$ cat src/rtl/step_dir_decoder.sv
// Step/dir receiver: synchronises and glitch-filters STP/DIR, counts steps into a
// signed position and measures the cycle distance between same-direction steps.
module step_dir_decoder #(
    parameter int unsigned FILTER_LEN = 4,
    parameter logic [31:0] TIMEOUT    = 32'd1000000
) (
    input  logic               clk,
    input  logic               rst_n,
    input  logic               STP,
    input  logic               DIR,
    input  logic               load,
    input  logic signed [31:0] loadValue,
    output logic signed [31:0] jointFeedback,
    output logic        [31:0] stepPeriod,
    output logic               stepPulse,
    output logic               moving
);

    localparam logic [7:0] FILT_CMP = 8'(FILTER_LEN);

    // Channel 0 is STP, channel 1 is DIR; both get identical treatment.
    logic [1:0] raw_in;
    logic [1:0] filt_lvl;

    assign raw_in = {DIR, STP};

    generate
        for (genvar gi = 0; gi < 2; gi++) begin : g_chan
            logic       sync1_q, sync1_d;
            logic       sync2_q, sync2_d;
            logic       level_q, level_d;
            logic [7:0] cnt_q,   cnt_d;

            // A new level is accepted only after FILTER_LEN consecutive differing samples.
            always_comb begin
                sync1_d = raw_in[gi];
                sync2_d = sync1_q;
                level_d = level_q;
                cnt_d   = 8'd0;
                if (sync2_q != level_q) begin
                    if (cnt_q + 8'd1 == FILT_CMP) begin
                        level_d = sync2_q;
                    end else begin
                        cnt_d = cnt_q + 8'd1;
                    end
                end
            end

            always_ff @(posedge clk) begin
                if (!rst_n) begin
                    sync1_q <= 1'b0;
                    sync2_q <= 1'b0;
                    level_q <= 1'b0;
                    cnt_q   <= 8'd0;
                end else begin
                    sync1_q <= sync1_d;
                    sync2_q <= sync2_d;
                    level_q <= level_d;
                    cnt_q   <= cnt_d;
                end
            end

            assign filt_lvl[gi] = level_q;
        end
    endgenerate

    logic               stp_prev_q, stp_prev_d;
    logic               step_now;
    logic               step_dir;
    logic signed [31:0] pos_q,      pos_d;
    logic        [31:0] elapsed_q,  elapsed_d;
    logic        [31:0] period_q,   period_d;
    logic               pulse_q,    pulse_d;
    logic               moving_q,   moving_d;
    logic               last_dir_q, last_dir_d;

    assign step_now = filt_lvl[0] & ~stp_prev_q;
    assign step_dir = filt_lvl[1];

    always_comb begin
        stp_prev_d = filt_lvl[0];
        pulse_d    = step_now;

        pos_d = pos_q;
        if (load) begin
            pos_d = loadValue;
        end else if (step_now) begin
            pos_d = step_dir ? pos_q + 32'sd1 : pos_q - 32'sd1;
        end

        // Restarting at 1 makes elapsed equal the exact step distance at the next step.
        elapsed_d = elapsed_q;
        if (step_now) begin
            elapsed_d = 32'd1;
        end else if (elapsed_q < TIMEOUT) begin
            elapsed_d = elapsed_q + 32'd1;
        end

        period_d   = period_q;
        moving_d   = moving_q;
        last_dir_d = last_dir_q;
        if (step_now) begin
            last_dir_d = step_dir;
            moving_d   = 1'b1;
            if (moving_q && (step_dir == last_dir_q)) begin
                period_d = elapsed_q;
            end else begin
                period_d = 32'd0;
            end
        end else if (elapsed_q >= TIMEOUT) begin
            moving_d = 1'b0;
            period_d = 32'd0;
        end
    end

    always_ff @(posedge clk) begin
        if (!rst_n) begin
            stp_prev_q <= 1'b0;
            pos_q      <= 32'sd0;
            elapsed_q  <= 32'd0;
            period_q   <= 32'd0;
            pulse_q    <= 1'b0;
            moving_q   <= 1'b0;
            last_dir_q <= 1'b0;
        end else begin
            stp_prev_q <= stp_prev_d;
            pos_q      <= pos_d;
            elapsed_q  <= elapsed_d;
            period_q   <= period_d;
            pulse_q    <= pulse_d;
            moving_q   <= moving_d;
            last_dir_q <= last_dir_d;
        end
    end

    assign jointFeedback = pos_q;
    assign stepPeriod    = period_q;
    assign stepPulse     = pulse_q;
    assign moving        = moving_q;

endmodule

$ cat config.mk
export PLATFORM = ihp-sg13g2
export DESIGN_NAME = step_dir_decoder
export DESIGN_NICKNAME = d
export VERILOG_FILES = /design/src/rtl/step_dir_decoder.sv
export SDC_FILE = /design/constraint.sdc
export NUM_CORES = 1
export LEC_CHECK = 0
export BUFFER_PORTS_ARGS = -buffer_cell sg13g2_buf_4
export CAP_MARGIN = 10
export CORE_ASPECT_RATIO = 1.1
export CORE_MARGIN = 18
export CORE_UTILIZATION = 25
export DETAILED_ROUTE_END_ITERATION = 12
export HOLD_SLACK_MARGIN = 0.08
export PLACE_DENSITY_LB_ADDON = 0.15
export SLEW_MARGIN = 30
export SYNTH_ARGS = -nofsm -noshare
export SYNTH_HDL_FRONTEND = slang
export SYNTH_SLANG_ARGS = --single-unit
$ cat constraint.sdc
create_clock -name clk -period 1.5 [get_ports clk]
set_input_delay 0.075 -clock clk [delete_from_list [all_inputs] [get_ports clk]]
set_output_delay 0.075 -clock clk [all_outputs]
set_load 0.01 [all_outputs]
==> results.txt, run 1 <==
Run status: finished with violations
Failing checks: max-fanout violations
Relative slew slack: 88.3%
Leakage: 1980 nW
Placed cell areas: 14900 sq um
Drt pass-1 iters: 4
Drt drc: 0
Num CTS Buffers: 49
Final GP Congestion: 0.491
# clock sinks: 122
Kind of critical path: flop to flop
XOR/XNOR Fraction of Synth Area: 7.32%
Synthesized area per cell: 16.5 sq um
Area share of and/or/nand/nor cells after synthesis: 24.9%
Global-route wire length before repair: 44.5 mm
Synth Register Bits: 122
Min-Delay Path Class: flop to flop
Mapped Area: 12100 sq um
# diodes: 0
Clock H-tree levels: 5
RSZ-0062 raised after global routing: true
Setup slack, reg-to-reg: 80 ps
Core area: 47500 sq um
Yosys warnings: 1
Critical path data arrival time: 1670 ps
Worst Path Max Fanout: 8
Width of the die: 246 um
Worst-margin pin slew: 292 ps
# port buffers: 102
Skew final: 8.41 ps
Area Growth Syn to Fin: 44.1%
Clock latency at the later pin of the worst-skew pair: 370 ps
Nets: 1167
Fin crit share: 94.8%
Fmax: 703 MHz
Initial Utilization: 25.5%
Final ANT Viol Nets: 0
Final core occ: 36.7%
HPWL after DPL: 22.4 mm
Compound-Gate Fraction of Synth Area: 9.79%
Initial antenna violation count: 0
Routed WL per cell: 25.5 um
Largest family of logic cells by synthesized area: simple AND/OR/NAND/NOR gates
Via Count: 6136
Die Span Y: 267 um
Final Hold Viols: 0
Predominant post-synthesis flop cell: dfrbpq_1
Tap cells: 0
FP Rows: 60
Fillers: 3067
Vias per Instance: 5.41
IO Count: 103
Total GRT Usage: 5.89%
Metal2 WL: 15.7 mm
Yosys cell types: 38
Mux cell area share after synthesis: 2.10%
Full die area: 65600 sq um
Crit path launch type: flop
Root Buffer: buf_8
Max-slew violations: 0
Clock-pin slew on the worst setup and hold paths: 30 ps
Total routed wirelength: 28.9 mm
Peak supply drop: 5.12 mV
First DRT Iteration DRCs: 293
Largest net degree at the start of global routing: 17
Critical Path RT: 1750 ps
Endpoints failing setup: 0
Seq/Total Area, Yosys: 49.4%
Max Cap Violations: 0
PD cells: 551 nW/um^2
CTS tree: built
Routed wl Metal4: 379 um
Metal3 wire len: 12.8 mm
Max clock buf depth: 3
CP endpoint kind: flop
Max-fanout violation count: 1
Min Tclk post-route: 1420 ps
Final instance area: 17400 sq um
Layout cell share with drive strength beyond 1: 20.2%
GR Overflow Total: 0
Number of global-route vias before repair: 6466
Gate Count Post-Synth: 732
[metal layers]
metal	track usage [%]	up-vias	part of all wire, %
Metal5	0	-	0
Metal3	9.35	50	44
Metal2	14.8	2774	54
Metal1	-	3312	-
Metal4	0	0	1.3
[cells by family (layout without fill, tap and decap cells)]
kind of cell / count (synthesis) / after routing
simple gates: 335 / 335
flops: 122 / 122
compound gates: 120 / 120
buf+inv: 79 / 360
xor+xnor: 61 / 61
mux: 14 / 14
other cells: 1 / 122
[layout make-up]
cell class                      count  area (sq um)  area share (%)
Clock buffer                       49          1500            8.63
Clock inverter                      6          32.7           0.187
Inverter                           17          94.3           0.541
Multi-Input combinational cell    530          5500            31.6
Sequential cell                   122          6000            34.4
Tie cell                          122           885            5.08
Timing Repair Buffer              288          3420            19.6
[state kept, by name, summed over array words and instances, names as in the netlist]
name,count
last_dir_q,1
stepPeriod,32
elapsed_q,32
moving,1
stepPulse,1
g_chan.level_q,2
g_chan.sync1_q,2
stp_prev_q,1
g_chan.cnt_q,16
g_chan.sync2_q,2
jointFeedback,32
[cells in the mapped netlist, types with 2 or more instances]
| library cell | number | area [sq um] |
|---|---|---|
| o21ai_1 | 32 | 290 |
| nor3_1 | 24 | 218 |
| buf_4 | 11 | 160 |
| nor4_2 | 3 | 65.3 |
| nand2b_1 | 8 | 72.6 |
| a21oi_1 | 44 | 399 |
| nand3_1 | 33 | 299 |
| or3_2 | 2 | 29.0 |
| and2_1 | 26 | 236 |
| nor2b_1 | 3 | 27.2 |
| nor3_2 | 2 | 32.7 |
| xor2_1 | 24 | 348 |
| nor2_1 | 114 | 827 |
| or2_1 | 7 | 63.5 |
| mux2_1 | 14 | 254 |
| buf_8 | 8 | 189 |
| and3_1 | 10 | 127 |
| or4_1 | 3 | 43.5 |
| buf_1 | 34 | 247 |
| nor2_2 | 2 | 21.8 |
| buf_2 | 8 | 72.6 |
| and4_1 | 6 | 87.1 |
| dfrbpq_1 | 122 | 5980 |
| a22oi_1 | 38 | 412 |
| a21o_1 | 2 | 25.4 |
| nand3b_1 | 3 | 38.1 |
| inv_1 | 17 | 92.5 |
| a21oi_2 | 3 | 43.5 |
| or3_1 | 6 | 76.2 |
| xnor2_1 | 37 | 537 |
| nand4_1 | 15 | 163 |
| nor4_1 | 23 | 250 |
| nand2_1 | 43 | 312 |
[path summary, 6_finish.rpt]
kind / start / to / cells after the start
worst min-delay path: g_chan[0].sync1_q$_SDFF_PN0_ / g_chan[0].sync2_q$_SDFF_PN0_ / 1
worst min register to register: g_chan[0].sync1_q$_SDFF_PN0_ / g_chan[0].sync2_q$_SDFF_PN0_ / 1
worst max register to register: g_chan[1].level_q$_SDFFE_PN0P_ / jointFeedback[28]$_SDFFE_PN0P_ / 9
worst max-delay path: g_chan[1].level_q$_SDFFE_PN0P_ / jointFeedback[28]$_SDFFE_PN0P_ / 9
[where the power goes]
part           switching, mW  internal [mW]
sequential            0.0510           4.49
clock                   1.31           3.17
combinational          0.290          0.299
[critical path: stages, from the launching register on]
cell	delay [ps]
dfrbpq_2	200
buf_8	80
buf_1	100
nand4_1	140
or3_1	190
or2_1	170
nor4_1	170
mux2_1	140
o21ai_1	70
nand2b_1	50
[repair_timing]
| item | 4_1_cts | 5_1_grt |
|---|---|---|
| setup buffers | 1 | 8 |
| endpoints found under the hold margin | 43 | 0 |
| hold buffers | 47 | 0 |
| resized for setup | 0 | 40 |
| pin swaps | 0 | 18 |
| endpoints found under the setup margin | 1 | 34 |
[placed cells by master, fill, tap and decap left out, types with 8 or more instances in the layout]
cell type      count
nor4_1            13
and2_1            26
xor2_1            24
o21ai_1           32
dfrbpq_2          13
xnor2_1           37
nor2_1           114
a21oi_1           43
buf_2             23
inv_1             22
nand2b_1           8
nor3_1            19
nand2_1           43
nor4_2            13
and3_1            10
buf_16            16
mux2_1            14
nand4_1           15
buf_4            105
dfrbpq_1         109
nand3_1           33
tiehi            122
buf_8             39
dlygate4sd3_1     47
a22oi_1           38
buf_1            107
[per-stage QoR]
stage	setup TNS, ps	worst slack (ps)	hold slack [ps]	power, mW	std cells
floorplan	0	10.7	166	4.85	853
global placement	0	7.26	233	5.07	1023
detailed placement	0	7.76	236	5.06	1023
CTS	0	12.3	245	9.68	1126
global route	-100	-34.9	235	9.95	1134
finish	0	77.3	259	9.61	1134
(Power assumes the default switching activity.)
==> inputs of run 2 (changes only) <==
Settings changed: CORE_ASPECT_RATIO 1.1 to 1.75.
==> run 2 against run 1 <==
The flow still finishes with violations (max-fanout violations). Wire length grew 0.47%. Register-to-register slack is essentially flat. Setup slack gained 3.4 ps. Via count is 0.93% lower. Core utilization increased by 1.4 points. Combinational power up 2%. Die area grew 0.93%. Sequential power barely moved. Power is 19% higher. Largest power group is now clock. Highest routed layer unchanged.
==> results.txt, run 2 (synthesis results as in run 1) <==
Run status: finished with violations
Failing checks: max-fanout violations
Drt drc: 0 (unchanged)
Width of the die: 202 um (-18%)
Fmax: 705 MHz (+0.24%)
Cell count after placement: 1038 (+1.5%)
Clock latency at the later pin of the worst-skew pair: 290 ps (-80 ps)
Leakage: 1960 nW (-1.0%)
Clock H-tree levels: 5 (unchanged)
Global-route wire length before repair: 44.5 mm (about the same)
Max-slew violations: 0 (unchanged)
Initial antenna violation count: 0 (unchanged)
Peak supply drop: 13.7 mV (+170%)
Number of global-route vias before repair: 6358 (-1.7%)
Critical path data arrival time: 1580 ps (-90 ps)
Final GP Congestion: 0.488 (-0.71%)
Hold slack: 110 ps (-149 ps)
Multi-input gate area: 5490 sq um (-0.13%)
Layout cell share with drive strength beyond 1: 20.7% (+0.52 points)
Crit path buf inv count: 2 (unchanged)
Final Hold Viols: 0 (unchanged)
Vias per Instance: 5.31 (-1.8%)
Nets: 1177 (+0.86%)
Worst-margin pin slew: 286 ps (-6.11 ps)
Worst Path Max Fanout: 3 (-5)
Final ANT Viol Nets: 0 (unchanged)
Worst slack, placed: -43.5 ps (-51.2 ps)
Max Cap Violations: 0 (unchanged)
Full die area: 66200 sq um (+0.93%)
Initial Utilization: 25.4% (-0.13 points)
Crit path launch type: flop
RSZ-0062 raised after global routing: true
Cell Chain, Critical Path: nand4_1 > nor4_2 > buf_2 > or3_1 > buf_1 > nand3_1 > and3_1 > o21ai_1 > a21oi_1
# port buffers: 102 (unchanged)
# clock sinks: 122 (unchanged)
Final setup margin: 80.8 ps (+3.42 ps)
Relative slew slack: 88.6% (+0.24 points)
PD cells: 627 nW/um^2 (+14%)
CP endpoint kind: flop
Min Tclk post-route: 1420 ps (-3.42 ps)
Clock-pin slew on the worst setup and hold paths: 20 ps (about the same)
Delay-heaviest family, CP: simple AND/OR/NAND/NOR gates
Fin crit share: 94.6% (-0.23 points)
Max-fanout violation count: 1 (unchanged)
Worst path slowest cell: nor4_2
# diodes: 0 (unchanged)
Register area: 6000 sq um (about the same)
Core area: 47700 sq um (+0.52%)
Min-Delay Path Class: input port to flop
FP Rows: 76 (+27%)
Area Growth Syn to Fin: 50.4%
HPWL after DPL: 22.7 mm (+1.7%)
Routed WL per cell: 25.4 um (-0.41%)
Total GRT Usage: 5.99% (+0.10 points)
Endpoints failing setup: 0 (unchanged)
Kind of critical path: flop to flop
Placed cell areas: 15000 sq um (+1.2%)
Via Count: 6079 (-0.93%)
Final core occ: 38.2% (+1.4 points)
Num CTS Buffers: 49 (unchanged)
Finished Layout Cells: 1144 (+0.88%)
CTS tree: built
Tap cells: 0 (unchanged)
Critical Path RT: 1660 ps (-90 ps)
Fillers: 3091 (+0.78%)
Final instance area: 18200 sq um (+4.4%)
Drt pass-1 iters: 4 (unchanged)
Root Buffer: buf_16
Total routed wirelength: 29.0 mm (+0.47%)
Commonest cells after routing, fill and taps aside: 122 x tiehi, 119 x buf_1, 113 x nor2_1, 111 x dfrbpq_1, 111 x buf_4
IO Count: 103 (unchanged)
Max clock buf depth: 3 (unchanged)
Largest net degree at the start of global routing: 17 (unchanged)
GR Overflow Total: 0 (unchanged)
First DRT Iteration DRCs: 286 (-2.4%)
Max stage delay on crit path: 240 ps (+40 ps)
Most common cell after layout, fill and taps aside: tiehi
Skew final: 7.04 ps (-1.37 ps)
Die Span Y: 327 um (+23%)
-- run 2: through the flow --
stage | TNS (ps) | total power [mW]
2_1_floorplan | 0 | 4.85
3_3_place_gp | -64.4 | 5.08
3_5_place_dp | -43.5 | 5.07
4_1_cts | 0 | 11.5
5_1_grt | -61.7 | 11.8
6_report | 0 | 11.4
-- run 2: final cells by class --
| cell class | count | area share [%] |
|---|---|---|
| Timing Repair Buffer | 298 | 19.1 |
| Clock buffer | 49 | 12.2 |
| Clock inverter | 6 | 0.179 |
| Multi-Input combinational cell | 530 | 30.2 |
| Inverter | 17 | 0.508 |
| Tie cell | 122 | 4.86 |
| Sequential cell | 122 | 32.9 |
-- run 2: path summary, 6_finish.rpt --
check / start / endpoint / slack, ps / cells after the start
min reg2reg: g_chan[1].sync1_q$_SDFF_PN0_ / g_chan[1].sync2_q$_SDFF_PN0_ / 270 / 1
max: jointFeedback[7]$_SDFFE_PN0P_ / jointFeedback[17]$_SDFFE_PN0P_ / 80 / 9
max reg2reg: jointFeedback[7]$_SDFFE_PN0P_ / jointFeedback[17]$_SDFFE_PN0P_ / 80 / 9
min: rst_n / g_chan[0].level_q$_SDFFE_PN0P_ / 110 / 3
-- run 2: what timing repair did --
action                                 4_1_cts  5_1_grt
setup buffers                                1       12
endpoints found under the hold margin       33        0
pin swaps                                    1       23
gates resized for setup                      3       38
gates cloned                                 0        0
setup endpoints to repair                    3       39
hold buffers                                38        0
-- run 2: tightest hold or removal path, cell delays in order --
cell	delay, ps
buf_4	70
buf_1	120
and2_1	90
-- run 2: where the power goes --
part	total (mW)	internal (mW)	switching (mW)
clock network	6.29	4.73	1.55
registers	4.53	4.49	0.0408
logic	0.599	0.296	0.302
-- run 2: per-layer routing --
metal,GRT usage (%),vias to the layer above,wire length (um)
Metal3,7.91,91,10600
Metal2,16.9,2656,17400
Metal1,-,3332,-
Metal4,0.248,0,936
Metal5,0,-,0
==> inputs of run 3 (changes only) <==
--- a/config.mk
+++ b/config.mk
@@ -10,3 +10,3 @@
 export CORE_ASPECT_RATIO = 1.75
-export CORE_MARGIN = 18
+export CORE_MARGIN = 25
 export CORE_UTILIZATION = 25
==> constraint.sdc (replaced) <==
create_clock -name clk -period 1.5 [get_ports clk]
set_input_delay 0.3 -clock clk [delete_from_list [all_inputs] [get_ports clk]]
set_output_delay 0.3 -clock clk [all_outputs]
set_load 0.01 [all_outputs]
==> run 3 against run 2 <==
The run still ends with max-fanout violations unresolved. Maximum frequency down 2.9%. Clock power about the same. Setup slack got worse by 42 ps. Global-route usage fell by 0.50 points. Die area up 11%. Count of clock-buffer cells in the layout unchanged. Register-to-register slack worse by 40 ps. Flip-flop and latch count unchanged. Design area fell by 3.1%.
==> results.txt, run 3 (synthesis results as in run 1) <==
Run status: finished with violations
Failing checks: max-fanout violations
Skew final: 23.4 ps (+16.3 ps)
Global-route wire length before repair: 45.4 mm (+2.1%)
Worst path most repeated cell: and4_1
Area Growth Syn to Fin: 45.7%
Clock H-tree levels: 5 (unchanged)
Vias per Instance: 5.43 (+2.3%)
Final Total Pwr: 11.4 mW (-0.34%)
Worst path slowest cell: nor4_2
Min Tclk post-route: 1460 ps (+42.5 ps)
Max clock buf depth: 3 (unchanged)
Total GRT Usage: 5.49% (-0.50 points)
Final ANT Viol Nets: 0 (unchanged)
# diodes: 0 (unchanged)
Largest net degree at the start of global routing: 17 (unchanged)
Drt pass-1 iters: 4 (unchanged)
Initial antenna violation count: 0 (unchanged)
Endpoints failing setup: 0 (unchanged)
Setup slack, reg-to-reg: 40 ps (-40 ps)
Total routed wirelength: 29.8 mm (+2.9%)
Register area: 5980 sq um (-0.30%)
Worst slack, placed: -114 ps (-70.3 ps)
Die Span Y: 341 um (+4.3%)
Via Count: 6010 (-1.1%)
Initial Utilization: 25.4% (+0.074 points)
Reg2reg end: jointFeedback[28]$_SDFFE_PN0P_
# port buffers: 102 (unchanged)
First DRT Iteration DRCs: 290 (+1.4%)
Worst Path Max Fanout: 4 (+1)
Final setup margin: 38.3 ps (-42.5 ps)
Routed wl Metal4: 695 um (-26%)
Critical path data arrival time: 1640 ps (+60 ps)
Fmax: 684 MHz (-2.9%)
Relative slew slack: 88.5% (-0.13 points)
GR Overflow Total: 0 (unchanged)
Kind of critical path: flop to flop
Critical Path RT: 1680 ps (+20 ps)
Layout cell share with drive strength beyond 1: 20.7% (about the same)
Cell Chain, Critical Path: nor4_2 > and4_1 > and4_1 > nor2b_1 > mux2_1 > nand2b_1
FF-to-FF Start: jointFeedback[14]$_SDFFE_PN0P_
Clock-pin slew on the worst setup and hold paths: 20 ps (about the same)
Max stage delay on crit path: 240 ps (about the same)
Drt drc: 0 (unchanged)
Commonest cells after routing, fill and taps aside: 122 x tiehi, 121 x dfrbpq_1, 115 x buf_1, 112 x nor2_1, 110 x buf_4
Crit path launch type: flop
Routed WL per cell: 27.0 um (+6.4%)
Core area: 47600 sq um (-0.29%)
Most common cell after layout, fill and taps aside: tiehi
PD cells: 645 nW/um^2 (+2.9%)
Leakage: 1980 nW (+0.86%)
Max Cap Violations: 0 (unchanged)
Metal2 WL: 18.2 mm (+4.3%)
Clock latency at the later pin of the worst-skew pair: 300 ps (about the same)
HPWL after DPL: 23.9 mm (+5.2%)
# clock sinks: 122 (unchanged)
R2R depth: 6 (-3)
Peak supply drop: 12.1 mV (-12%)
Hold path start: loadValue[29]
CP endpoint kind: flop
Full die area: 73800 sq um (+11%)
Tap cells: 0 (unchanged)
Metal3 wire len: 11.0 mm (+3.1%)
Multi-input gate area: 5530 sq um (+0.66%)
Root Buffer: buf_16
Fin crit share: 97.4% (+2.8 points)
IO Count: 103 (unchanged)
Final Hold Viols: 0 (unchanged)
Worst Hold Depth: 3 (unchanged)
Number of global-route vias before repair: 6242 (-1.8%)
FP Rows: 76 (unchanged)
Num CTS Buffers: 49 (unchanged)
Final GP Congestion: 0.479 (-1.7%)
CTS tree: built
Nets: 1139 (-3.2%)
RSZ-0062 raised after global routing: true
Worst-margin pin slew: 289 ps (+3.17 ps)
Max-slew violations: 0 (unchanged)
Final setup TNS: 0 ps (unchanged)
Min-Delay Path Class: input port to flop
Hold Crit Endpoint: jointFeedback[29]$_SDFFE_PN0P_
Fillers: 3102 (+0.36%)
Max-fanout violation count: 1 (unchanged)
Width of the die: 216 um (+6.9%)
-- run 3: cell types whose count changed in the layout (fill, tap and decap cells not counted), moves of 4 or more --
cell,delta
buf_1,-4
dlygate4sd3_1,-34
dfrbpq_2,-10
a21oi_2,-4
nor4_1,-5
a21oi_1,+4
dfrbpq_1,+10
nor4_2,+5
-- run 3: cell type report --
cell class / instances / share of cell area, %
flip-flops and latches: 122 / 33.9
inverters: 17 / 0.525
tie cells: 122 / 5.02
multi-input cells: 530 / 31.4
clock buffers: 49 / 12.6
repair buffers: 260 / 16.4
clock inverters: 6 / 0.185
-- run 3: repair_timing --
item	in CTS	in global routing
gates resized for setup	4	32
endpoints found under the hold margin	0	4
gates cloned	0	0
pin swaps	2	13
hold buffers	0	4
setup buffers	2	4
endpoints found under the setup margin	5	50
-- run 3: layer usage --
metal,GRT usage (%),share of wire (%),vias to the layer above
Metal4,0.177,2.3,0
Metal1,-,-,3261
Metal5,0,0,-
Metal2,15.4,61,2654
Metal3,7.32,37,95
-- run 3: per-stage QoR --
step | hold slack (ps) | area, sq um | cells | util (%)
after floorplan | 249 | 13000 | 853 | -
after global placement | 259 | 15000 | 1041 | 31.6
after detailed placement | 263 | 15000 | 1041 | 31.6
after CTS | 125 | 17300 | 1098 | 36.4
after global routing | 80.5 | 17600 | 1106 | 37.1
final | 176 | 17600 | 1106 | 37.1
-- run 3: critical path: cells and delay by family (launching register included) --
kind             cells  cell delay, ps
flip-flops           1             220
multiplexers         1             200
AND/OR/NAND/NOR      5             930
-- run 3: worst max path at each step --
| stage | start | end |
|---|---|---|
| 6_report | jointFeedback[14]$_SDFFE_PN0P_ | jointFeedback[28]$_SDFFE_PN0P_ |
| 5_1_grt | g_chan[0].level_q$_SDFFE_PN0P_ | jointFeedback[18]$_SDFFE_PN0P_ |
| 4_1_cts | elapsed_q[21]$_SDFFE_PP0N_ | elapsed_q[6]$_SDFFE_PP0N_ |
| 3_5_place_dp | g_chan[1].level_q$_SDFFE_PN0P_ | jointFeedback[27]$_SDFFE_PN0P_ |
| 3_3_place_gp | g_chan[1].level_q$_SDFFE_PN0P_ | jointFeedback[27]$_SDFFE_PN0P_ |
| 2_1_floorplan | jointFeedback[6]$_SDFFE_PN0P_ | jointFeedback[21]$_SDFFE_PN0P_ |
-- run 3: power breakdown --
part,total [mW],switching (mW),internal (mW)
combinational,0.546,0.295,0.251
clock,6.31,1.57,4.73
sequential,4.53,0.0425,4.49
total,11.4,1.91,9.47
